## src/rtl/ifetch_pkg.sv

```systemverilog
// Shared types and constants for the instruction fetch unit.
package ifetch_pkg;

  typedef enum logic [1:0] {
    REQ   = 2'd0,
    WAIT  = 2'd1,
    HOLD  = 2'd2,
    FAULT = 2'd3
  } state_t;

  localparam logic [1:0] FC_NONE     = 2'b00;
  localparam logic [1:0] FC_MISALIGN = 2'b01;
  localparam logic [1:0] FC_TIMEOUT  = 2'b10;

  localparam logic [31:0] DEFAULT_RESET_PC = 32'h0000_3000;

endpackage

```

## src/rtl/ifetch_unit.sv

```systemverilog
// PC register plus request/grant/response fetch FSM with a single-entry
// decode hand-off, memory timeout and misaligned-target fault capture.
module ifetch_unit
  import ifetch_pkg::*;
#(
  parameter logic [31:0] RESET_PC = DEFAULT_RESET_PC,
  parameter int unsigned TIMEOUT  = 16,
  parameter int unsigned CNT_W    = 16
) (
  input  logic        clk,
  input  logic        rst,
  input  logic [31:0] npc_in,
  output logic [31:0] pc,
  output logic        imem_req,
  output logic [31:0] imem_addr,
  input  logic        imem_gnt,
  input  logic        imem_rvalid,
  input  logic [31:0] imem_rdata,
  output logic        if_valid,
  input  logic        if_ready,
  output logic [31:0] if_instr,
  output logic        fetch_fault,
  output logic [1:0]  fault_cause,
  output logic [31:0] fault_addr
);

  // Last counter value before a timeout fires; unused when TIMEOUT is 0.
  localparam logic [CNT_W-1:0] CNT_LAST =
    (TIMEOUT == 0) ? '0 : CNT_W'(TIMEOUT - 1);

  state_t            state, state_next;
  logic [CNT_W-1:0]  cnt;
  logic              cnt_clr, cnt_inc;
  logic              load_instr, load_pc, set_fault;
  logic [1:0]        cause_next;
  logic [31:0]       faddr_next;

  always_ff @(posedge clk) begin
    if (rst) begin
      state       <= REQ;
      pc          <= RESET_PC;
      if_instr    <= '0;
      fault_cause <= FC_NONE;
      fault_addr  <= '0;
      cnt         <= '0;
    end else begin
      state <= state_next;
      if (cnt_clr)
        cnt <= '0;
      else if (cnt_inc)
        cnt <= cnt + CNT_W'(1);
      if (load_instr)
        if_instr <= imem_rdata;
      if (load_pc)
        pc <= npc_in;
      if (set_fault) begin
        fault_cause <= cause_next;
        fault_addr  <= faddr_next;
      end
    end
  end

  always_comb begin
    state_next = state;
    cnt_clr    = 1'b0;
    cnt_inc    = 1'b0;
    load_instr = 1'b0;
    load_pc    = 1'b0;
    set_fault  = 1'b0;
    cause_next = FC_NONE;
    faddr_next = '0;
    case (state)
      REQ: begin
        if (imem_gnt) begin
          state_next = WAIT;
          cnt_clr    = 1'b1;
        end
      end
      WAIT: begin
        // A response arriving on the timeout cycle takes priority.
        if (imem_rvalid) begin
          load_instr = 1'b1;
          state_next = HOLD;
        end else if (TIMEOUT != 0 && cnt == CNT_LAST) begin
          state_next = FAULT;
          set_fault  = 1'b1;
          cause_next = FC_TIMEOUT;
          faddr_next = pc;
        end else begin
          cnt_inc = 1'b1;
        end
      end
      HOLD: begin
        if (if_ready) begin
          load_pc = 1'b1;
          if (npc_in[1:0] == 2'b00) begin
            state_next = REQ;
          end else begin
            state_next = FAULT;
            set_fault  = 1'b1;
            cause_next = FC_MISALIGN;
            faddr_next = npc_in;
          end
        end
      end
      FAULT: state_next = FAULT;
      default: state_next = REQ;
    endcase
  end

  // Status outputs are forced low while reset is held, regardless of state.
  assign imem_req    = (state == REQ)   && !rst;
  assign if_valid    = (state == HOLD)  && !rst;
  assign fetch_fault = (state == FAULT) && !rst;
  assign imem_addr   = pc;

endmodule

```

## config.mk

```make
export PLATFORM = asap7
export DESIGN_NAME = ifetch_unit
export DESIGN_NICKNAME = d
export VERILOG_FILES = /design/src/rtl/ifetch_pkg.sv /design/src/rtl/ifetch_unit.sv
export SDC_FILE = /design/constraint.sdc
export NUM_CORES = 1
export LEC_CHECK = 0
export ABC_AREA = 1
export BUFFER_PORTS_ARGS = -buffer_cell BUFx2_ASAP7_75t_R
export CAP_MARGIN = 20
export CORE_ASPECT_RATIO = 0.8
export CORE_UTILIZATION = 33
export CORNER = TC
export DETAILED_ROUTE_END_ITERATION = 6
export HOLD_SLACK_MARGIN = 8.0
export SLEW_MARGIN = 20
export SYNTH_ARGS = -nofsm -noshare
export SYNTH_HDL_FRONTEND = slang
export SYNTH_SLANG_ARGS = --single-unit
```

## constraint.sdc

```tcl
# times in ps, capacitances in fF
create_clock -name clk -period 820 [get_ports clk]
set_input_delay 123 -clock clk [delete_from_list [all_inputs] [get_ports clk]]
set_output_delay 123 -clock clk [all_outputs]
set_load 0.5 [all_outputs]
```

==> impl_metrics.csv, run 1 <==
group,metric,value,unit
clock_tree,cts_root_buf,"BUFx4",
clock_tree,cts_setup_buffers,0,
logic_synthesis,ys.flop_type,"DFFHQNx1",
logic_synthesis,synth.top_cell.area_share,38.9,%
logic_synthesis,ys_seq_area_share,38.9,%
sta,setup_viol,0,
floorplanning,fp.dieW,20.2,um
critical_path,crit_slowest_cell,"INVx1",
logic_synthesis,yosysWarningCount,1,
logic_synthesis,synth_top_area_cell,"DFFHQNx1",
sta,finalClockSkew,5.78,ps
logic_synthesis,yosysMostFrequentCell,"INVx1",
clock_tree,clk_latency,84,ps
critical_path,cp-start-kind,"input port",
global_routing,grt_usage,6.96,%
logic_synthesis,synth_nets,764,
placement,hpwl,1.38,mm
power,irDropWorstVdd,1.46,mV
critical_path,worstPathRequired,697,ps
routing,viasPerCell,6.19,
routing,route.m4.wl,214,um
job,drv_cap,0,
critical_path,cp_cell_sequence,"BUFx3 -> INVx1 -> BUFx3 -> AND3x1 -> BUFx2",
routing,num_vias,6008,
cells_and_area,final_nets,921,
critical_path,cp_max_fo,31,
clock_tree,clock-sinks,116,
clock_tree,hold_buffers,0,
power,switchingPower,114,uW
critical_path,worstPathArrival,394,ps
global_routing,grt_max_degree,36,
critical_path,cpPeakStageDelay,101,ps
clock_tree,cts_tree,"built",
sta,fin_crit,517,ps
sta,fin_hold_ws,62.1,ps
sta,slew_violations,0,
global_routing,globalRouteOverflowTotal,0,
power,p_leak,108,nW
placement,place_area,98.5,sq um
floorplanning,start_util,33.6,%
routing,ant_nets,0,
floorplanning,core,259,sq um
cells_and_area,fin_area,106,sq um
critical_path,cp-end-kind,"output pin",
cells_and_area,final_cells,971,
placement,place_congestion,0.543,
run_status,status,"finished, final reports clean",
routing,wl_m2,802,um
sta,finalHoldViolations,0,
sta,fmax,1940,MHz
hold_path,holdCritPathClass,"in2reg",
sta,worst_pin_slew,231,ps
routing,routed_wl,1.87,mm
clock_tree,clockBufferDepth,2,
sta,slew_headroom,27.8,%
floorplanning,die-area,333,sq um
clock_tree,numCtsBuffers,17,
cells_and_area,antennaDiodeCount,0,
logic_synthesis,ys_async_sr_fraction,0,%
clock_tree,h-tree-depth,4,
routing,drtIter0Drc,68,
sta,tns,0,ps
routing,firstDrtPassIters,4,
sta,rsz0062_at_grt,"false",
power,p_clk_share,49.2,%
clock_tree,clkTransAtPathRegs,16,ps
routing,dr_wl_m3,754,um
power,pwr-share-seq,37.7,%
global_routing,grt_pass1_wl,2.90,mm
power,swShare,23.3,%
logic_synthesis,avgSynthCellArea,0.125,sq um
power,internal-power,376,uW
critical_path,cpMostUsedCell,"BUFx3",
logic_synthesis,synth.distinct_cells,27,
logic_synthesis,synth_seq_cells,116,
global_routing,grt_pass1_vias,5658,
clock_tree,cts.repair.resized,0,
logic_synthesis,synth_common_cells,"INVx1, DFFHQNx1, AOI21x1, OA21x2, BUFx2",
floorplanning,io_pins,202,
critical_path,criticalPathCategory,"in2out",
routing,wl_per_cell,1.93,um
floorplanning,row_count,53,
power,combPwrFrac,13.0,%
power,p_per_area,4640,nW/um^2
cells_and_area,drive_gt1_share,42.4,%
routing,route.detailed.drc,0,
placement,dpl.cell_count,937,
cells_and_area,area_growth,21.5,%
sta,finalCritPeriodShare,63.0,%
logic_synthesis,syn_area,87.0,sq um
logic_synthesis,synthTopCellsByArea,"DFFHQNx1, AOI21x1, OA21x2, NAND2x2, INVx1",
placement,io_buffer_count,201,
logic_synthesis,syn-instance-count,695,
floorplanning,die_h,16.5,um
[routing by layer]
layer  track usage [%]  vias up  share of wire, %
M7                   0        -                 0
M6                   0        0                 0
M5                2.85        2               5.3
M4                3.85      121                11
M3                11.6      356                40
M2                16.2     3065                43
M1                   -     2464                 -
[flip-flops by register name, summed over array words and instances, names as in the netlist]
| register | cells |
|---|---|
| if_instr | 32 |
| cnt | 16 |
| fault_addr | 32 |
| imem_addr | 32 |
| state | 2 |
| fault_cause | 2 |
[area by class of cell]
class	count	area, sq um
Clock buffer	28	6.33
Tap cell	106	3.09
Sequential cell	116	33.8
Multi-Input combinational cell	384	40.9
Fill cell	1300	153
Timing Repair Buffer	208	15.4
Clock inverter	4	0.569
Inverter	125	5.61
[worst max-delay path: cells and delay by family]
kind          cells  cell delay (ps)
buf+inv           4              225
simple gates      1               33
[path summary, 6_finish.rpt]
path	from	endpoint	slack, ps	cells past startpoint
min	imem_rdata[0]	if_instr[0]	62	2
max reg2reg	cnt[4]	fault_addr[31]	318	10
min reg2reg	cnt[10]	cnt[10]	64	1
max	rst	imem_req	303	5
[layout by cell type, fill, tap and decap left out, drive strengths merged]
cell | netlist | routed
OR3 | 4 | 4
AOI21 | 98 | 98
AOI221 | 3 | 3
INV | 125 | 128
NOR2 | 54 | 54
OA211 | 1 | 1
NAND2 | 81 | 81
AO21 | 40 | 40
BUF | 70 | 236
OAI21 | 5 | 5
AND3 | 17 | 17
AND2 | 7 | 7
NOR3 | 1 | 1
NAND3 | 2 | 2
DFFHQN | 116 | 116
OA21 | 70 | 70
CKINVDC | 0 | 1
AND4 | 1 | 1
[power by group through the flow]
stage	Clock [mW]	Combinational, mW	Sequential [mW]
detailed placement	0	0.0639	0.190
global route	0.250	0.0676	0.185
CTS	0.244	0.0642	0.185
finish	0.241	0.0638	0.185
global placement	0	0.0639	0.190
floorplan	0	0.0486	0.190
[metrics by stage]
step	util [%]	worst slack (ps)	total power, mW
floorplan	-	484	0.238
global placement	38.0	277	0.254
detailed placement	38.0	273	0.254
CTS	40.7	297	0.494
global route	40.8	287	0.503
finish	40.8	303	0.490
[cell families after synthesis]
logic type	synth area share (%)
compound gates	26.9
buf+inv	14.1
flops	38.9
simple gates	20.1
Power figures use the tool's default switching activity.
==> run 2, diff against run 1 <==
--- a/config.mk
+++ b/config.mk
@@ -5,7 +5,7 @@
 export SDC_FILE = /design/constraint.sdc
 export NUM_CORES = 1
 export LEC_CHECK = 0
-export ABC_AREA = 1
+export ABC_AREA = 0
 export BUFFER_PORTS_ARGS = -buffer_cell BUFx2_ASAP7_75t_R
 export CAP_MARGIN = 20
 export CORE_ASPECT_RATIO = 0.8
==> constraint.sdc (replaced) <==
# times in ps, capacitances in fF
create_clock -name clk -period 538 [get_ports clk]
set_input_delay 80.7 -clock clk [delete_from_list [all_inputs] [get_ports clk]]
set_output_delay 80.7 -clock clk [all_outputs]
set_load 0.5 [all_outputs]
==> run 2 against run 1 <==
Synthesized area down 11%. Sequential share of layout area up 3.6 points. Critical path depth up 1. First-iteration DRC count up 84%. Cell count down 10%. Largest power group unchanged. Register-to-register slack worse by 200 ps.
==> impl_metrics.csv, run 2 <==
group,metric,value,unit
logic_synthesis,yosysMostFrequentCell,"DFFHQNx1",
placement,place_area,89.7,sq um
placement,dpl_worst_slack,136,ps
floorplanning,fp.dieW,19.2,um
logic_synthesis,synth_common_cells,"DFFHQNx1, INVx1, BUFx2, OA211x2",
hold_path,worstHoldEndpoint,"fault_addr[18]",
logic_synthesis,synth_compound_area_share,26.3,%
critical_path,cp-start-kind,"flip-flop",
power,pwr-share-seq,42.2,%
clock_tree,clk_latency,82,ps
clock_tree,clockBufferDepth,2,
sta,finalHoldViolations,0,
critical_path,ff2ff_setup_slack,119,ps
clock_tree,h-tree-depth,4,
power,p_leak,94.5,nW
logic_synthesis,ys_async_sr_fraction,0,%
placement,io_buffer_count,201,
routing,route.detailed.drc,0,
critical_path,cp_max_fo,38,
cells_and_area,antennaDiodeCount,0,
sta,setup_viol,0,
global_routing,grt_pass1_wl,2.71,mm
sta,fin_crit,419,ps
critical_path,cp-end-kind,"flip-flop",
critical_path,worstPathArrival,491,ps
power,power,688,uW
sta,finalCritPeriodShare,77.9,%
clock_tree,cts_root_buf,"BUFx4",
cells_and_area,final_nets,829,
sta,tns,0,ps
cells_and_area,drive_gt1_share,43.0,%
global_routing,grt_max_degree,66,
power,p_per_area,7230,nW/um^2
hold_path,holdCritPathClass,"in2reg",
sta,worst_pin_slew,218,ps
routing,viasPerCell,6.71,
global_routing,grt_pass1_vias,5428,
clock_tree,cts_tree,"built",
cells_and_area,fin_area,95.0,sq um
critical_path,r2r_cells,6,
logic_synthesis,synthXorXnorAreaFrac,0.637,%
cells_and_area,fillers,1168,
routing,ant_nets,0,
floorplanning,io_pins,202,
cells_and_area,layout_commonest_cell,"BUFx2",
global_routing,globalRouteOverflowTotal,0,
hold_path,hold_depth,3,
logic_synthesis,syn_area,77.8,sq um
floorplanning,die_h,15.7,um
clock_tree,numCtsBuffers,17,
clock_tree,cts.repair.resized,0,
power,p_clk_share,43.2,%
power,swShare,24.3,%
floorplanning,row_count,50,
sta,fin_ws,119,ps
clock_tree,hold_buffers,0,
routing,firstDrtPassIters,5,
sta,fmax,2390,MHz
power,internal-power,521,uW
logic_synthesis,synth_top_area_cell,"DFFHQNx1",
logic_synthesis,avgSynthCellArea,0.127,sq um
routing,wl_per_cell,2.03,um
logic_synthesis,synthAdderAreaFrac,0,%
logic_synthesis,synth_comb_area_leader,"compound AO/OA/AOI/OAI gates",
critical_path,r2r_end,"fault_addr[0]",
logic_synthesis,syn-instance-count,613,
global_routing,grt_usage,7.04,%
job,drv_cap,0,
routing,drtIter0Drc,125,
logic_synthesis,synth_seq_cells,116,
logic_synthesis,yosysWarningCount,1,
placement,hpwl,1.26,mm
logic_synthesis,synthTopCellsByArea,"DFFHQNx1, OA211x2, BUFx2, INVx1, AOI22x1",
sta,slew_violations,0,
clock_tree,clock-sinks,116,
clock_tree,clkTransAtPathRegs,16,ps
logic_synthesis,synth-simple-area-share,15.5,%
placement,place_congestion,0.538,
sta,rsz0062_at_grt,"false",
power,irDropWorstVdd,2.13,mV
cells_and_area,final_cell_mix,"BUFx2, DFFHQNx1, INVx1, OA211x2",
placement,dpl.cell_count,841,
power,switchingPower,167,uW
logic_synthesis,synth.top_cell.area_share,43.5,%
routing,num_vias,5847,
power,combPwrFrac,14.6,%
hold_path,worstHoldStart,"npc_in[18]",
critical_path,worstPathRequired,610,ps
floorplanning,die-area,302,sq um
cells_and_area,final_cells,872,
floorplanning,start_util,33.7,%
floorplanning,core,231,sq um
logic_synthesis,ys.flop_type,"DFFHQNx1",
cells_and_area,area_growth,22.2,%
logic_synthesis,synth.distinct_cells,31,
sta,finalClockSkew,4.80,ps
routing,routed_wl,1.77,mm
critical_path,criticalPathCategory,"reg2reg",
clock_tree,cts_setup_buffers,0,
logic_synthesis,synth_nets,682,
logic_synthesis,ys_seq_area_share,43.5,%
critical_path,r2r-start,"state[1]",
run_status,status,"finished, final reports clean",
sta,slew_headroom,31.7,%
-- run 2: kinds of logic after synthesis --
kind of cell	count (synthesis)
AOI/OAI and AO/OA	177
DFF	116
buffers and inverters	187
xor gates and xnor gates	3
and+or+nand+nor	130
-- run 2: metrics by stage --
stage                     util, %  hold WS (ps)
after detailed placement     38.8          65.1
after floorplan                 -          63.5
after CTS                    41.1          20.1
final                        41.1          21.9
after global placement       38.8          65.0
after global routing         41.1          18.0
-- run 2: layer usage --
layer / global-route usage (%) / up-vias / wire (um)
M3: 11.6 / 373 / 702
M1: - / 2313 / -
M7: 0 / - / 0
M6: 0 / 0 / 0
M4: 3.75 / 116 / 197
M2: 17.0 / 3045 / 779
M5: 2.51 / 0 / 92
-- run 2: cell type report --
| type | instances | area (sq um) | share of cell area (%) |
|---|---|---|---|
| Clock buffer | 26 | 4.91 | 5.17 |
| Sequential cell | 116 | 33.8 | 35.6 |
| Tap cell | 100 | 2.92 | 3.07 |
| Multi-Input combinational cell | 310 | 33.0 | 34.7 |
| Clock inverter | 5 | 0.394 | 0.414 |
| Timing Repair Buffer | 207 | 15.2 | 16.0 |
| Inverter | 108 | 4.78 | 5.03 |
-- run 2: power groups by stage --
| stage | clock network (mW) | logic (mW) | registers [mW] |
|---|---|---|---|
| final | 0.297 | 0.100 | 0.290 |
| after global routing | 0.310 | 0.106 | 0.291 |
| after CTS | 0.301 | 0.101 | 0.290 |
| after detailed placement | 0 | 0.101 | 0.298 |
| after global placement | 0 | 0.101 | 0.298 |
| after floorplan | 0 | 0.0725 | 0.296 |
-- run 2: critical path: stages (launching register included) --
cell,delay [ps]
DFFHQNx1,81
INVx4,47
OR4x1,75
NOR2x2,63
BUFx6f,49
AND3x1,40
NOR3x1,17
-- run 2: how the worst max path moves through the flow --
| stage | start | endpoint |
|---|---|---|
| 6_report | state[1] | fault_addr[0] |
| 3_3_place_gp | state[1] | fault_addr[0] |
| 5_1_grt | state[1] | fault_addr[0] |
| 2_1_floorplan | cnt[0] | cnt[9] |
| 4_1_cts | state[1] | fault_addr[0] |
| 3_5_place_dp | state[1] | fault_addr[0] |
==> run 3, diff against run 2 <==
==> constraint.sdc (replaced) <==
# times in ps, capacitances in fF
create_clock -name clk -period 400 [get_ports clk]
set_input_delay 60 -clock clk [delete_from_list [all_inputs] [get_ports clk]]
set_output_delay 60 -clock clk [all_outputs]
set_load 0.5 [all_outputs]
==> run 3 against run 2 <==
Core utilization increased by 2.5 points. Flip-flop and latch count unchanged. Clock skew rose by 3.7 ps. Design area rose by 6.1%. Largest cell class unchanged. Largest power group unchanged.
==> impl_metrics.csv, run 3 (same netlist as run 2, synthesis figures left out) <==
group,metric,value,unit
run_status,status,"finished, final reports clean",
critical_path,worstPathArrival,295,ps
routing,num_vias,6114,
critical_path,cpPeakStageDelay,79,ps
sta,rsz0062_at_grt,"false",
critical_path,cp_cell_sequence,"INVx4 -> BUFx3 -> AND3x1 -> BUFx2",
power,p_per_area,9710,nW/um^2
clock_tree,numCtsBuffers,17,
clock_tree,cts.repair.resized,0,
sta,finalClockSkew,8.52,ps
routing,drtIter0Drc,177,
routing,firstDrtPassIters,4,
global_routing,grt_pass1_vias,5783,
clock_tree,cts_root_buf,"BUFx4",
global_routing,grt_pass1_wl,2.81,mm
hold_path,holdCritPathClass,"in2reg",
cells_and_area,drive_gt1_share,47.6,%
routing,wl_per_cell,1.93,um
floorplanning,io_pins,202,
floorplanning,row_count,50,
floorplanning,die_h,15.7,um
global_routing,globalRouteOverflowTotal,0,
routing,routed_wl,1.81,mm
placement,dpl_worst_slack,85.2,ps
critical_path,crit_slowest_cell,"DFFHQNx1",
clock_tree,clk_latency,86,ps
floorplanning,fp.dieW,19.2,um
cells_and_area,final_nets,895,
cells_and_area,final_cell_mix,"BUFx2, DFFHQNx1, INVx1, OA211x2",
clock_tree,clkTransAtPathRegs,16,ps
floorplanning,core,231,sq um
cells_and_area,fin_area,101,sq um
placement,place_congestion,0.548,
sta,slew_headroom,32.6,%
placement,place_area,90.2,sq um
sta,fin_crit,355,ps
critical_path,path_delay_family,"buffers and inverters",
routing,ant_nets,0,
critical_path,cp_max_fo,19,
cells_and_area,finalCoreUtilization,43.7,%
sta,finalHoldViolations,0,
global_routing,grt_max_degree,66,
critical_path,cp-end-kind,"output pin",
placement,hpwl,1.23,mm
routing,route.detailed.drc,0,
critical_path,crit_buf_inv,3,
critical_path,worstPathRequired,340,ps
sta,setup_viol,0,
cells_and_area,layout_commonest_cell,"BUFx2",
sta,finalCritPeriodShare,88.9,%
power,irDropWorstVdd,3.11,mV
sta,fmax,2810,MHz
sta,tns,0,ps
floorplanning,die-area,302,sq um
power,p_leak,101,nW
cells_and_area,antennaDiodeCount,0,
critical_path,criticalPathCategory,"reg2out",
global_routing,grt_usage,7.26,%
floorplanning,start_util,33.7,%
clock_tree,cts_tree,"built",
clock_tree,h-tree-depth,4,
sta,worst_pin_slew,216,ps
clock_tree,clockBufferDepth,2,
critical_path,cp-start-kind,"flip-flop",
cells_and_area,fillers,1150,
sta,slew_violations,0,
job,drv_cap,0,
placement,io_buffer_count,201,
clock_tree,clock-sinks,116,
cells_and_area,area_growth,29.7,%
routing,viasPerCell,6.51,
sta,fin_ws,44.5,ps
power,power,979,uW
==> run 3: through the flow <==
stage                     instances  hold WS, ps
after floorplan                 613         63.5
after global placement          845         65.1
after detailed placement        845         65.0
after CTS                       939         15.4
after global routing            939         11.1
final                           939         15.0
==> run 3: path summary, 6_finish.rpt <==
| kind | to | cells past startpoint | slack, ps | start |
|---|---|---|---|---|
| worst max register to register | fault_addr[12] | 6 | 69 | state[1] |
| worst max-delay path | if_valid | 4 | 45 | state[1] |
| worst min-delay path | fault_addr[26] | 4 | 15 | npc_in[26] |
| worst min register to register | fault_addr[25] | 2 | 65 | fault_addr[25] |
==> run 3: cell type report <==
| type | count | area (sq um) | area share, % |
|---|---|---|---|
| Multi-Input combinational cell | 310 | 33.0 | 32.7 |
| Sequential cell | 116 | 33.8 | 33.5 |
| Clock inverter | 10 | 1.15 | 1.14 |
| Clock buffer | 22 | 5.00 | 4.96 |
| Inverter | 108 | 4.78 | 4.74 |
| Timing Repair Buffer | 273 | 20.2 | 20.0 |
| Tap cell | 100 | 2.92 | 2.89 |
==> run 3: repair_timing <==
item	4_1_cts	5_1_grt
hold endpoints to repair	62	0
setup buffers	0	0
hold buffers	62	0
==> run 3: where the power goes <==
group	internal (mW)	leakage [nW]	total [mW]	switching [mW]
Clock	0.278	8.76	0.443	0.166
Sequential	0.377	25.6	0.389	0.0121
Combinational	0.0767	66.4	0.146	0.0696
Total	0.732	101	0.979	0.247
==> run 3: layer usage <==
metal / track usage, % / wire length [um] / part of all wire (%) / vias up
M7: 0 / 0 / 0 / -
M6: 0 / 0 / 0 / 0
M5: 2.85 / 107 / 5.9 / 0
M4: 3.50 / 190 / 11 / 118
M3: 12.7 / 752 / 42 / 388
M2: 16.8 / 759 / 42 / 3162
M1: - / - / - / 2446
==> run 3: worst min-delay path, delay by kind of cell <==
kind	cells	cell delay, ps
buffers and inverters	2	34
AOI/OAI and AO/OA	2	20
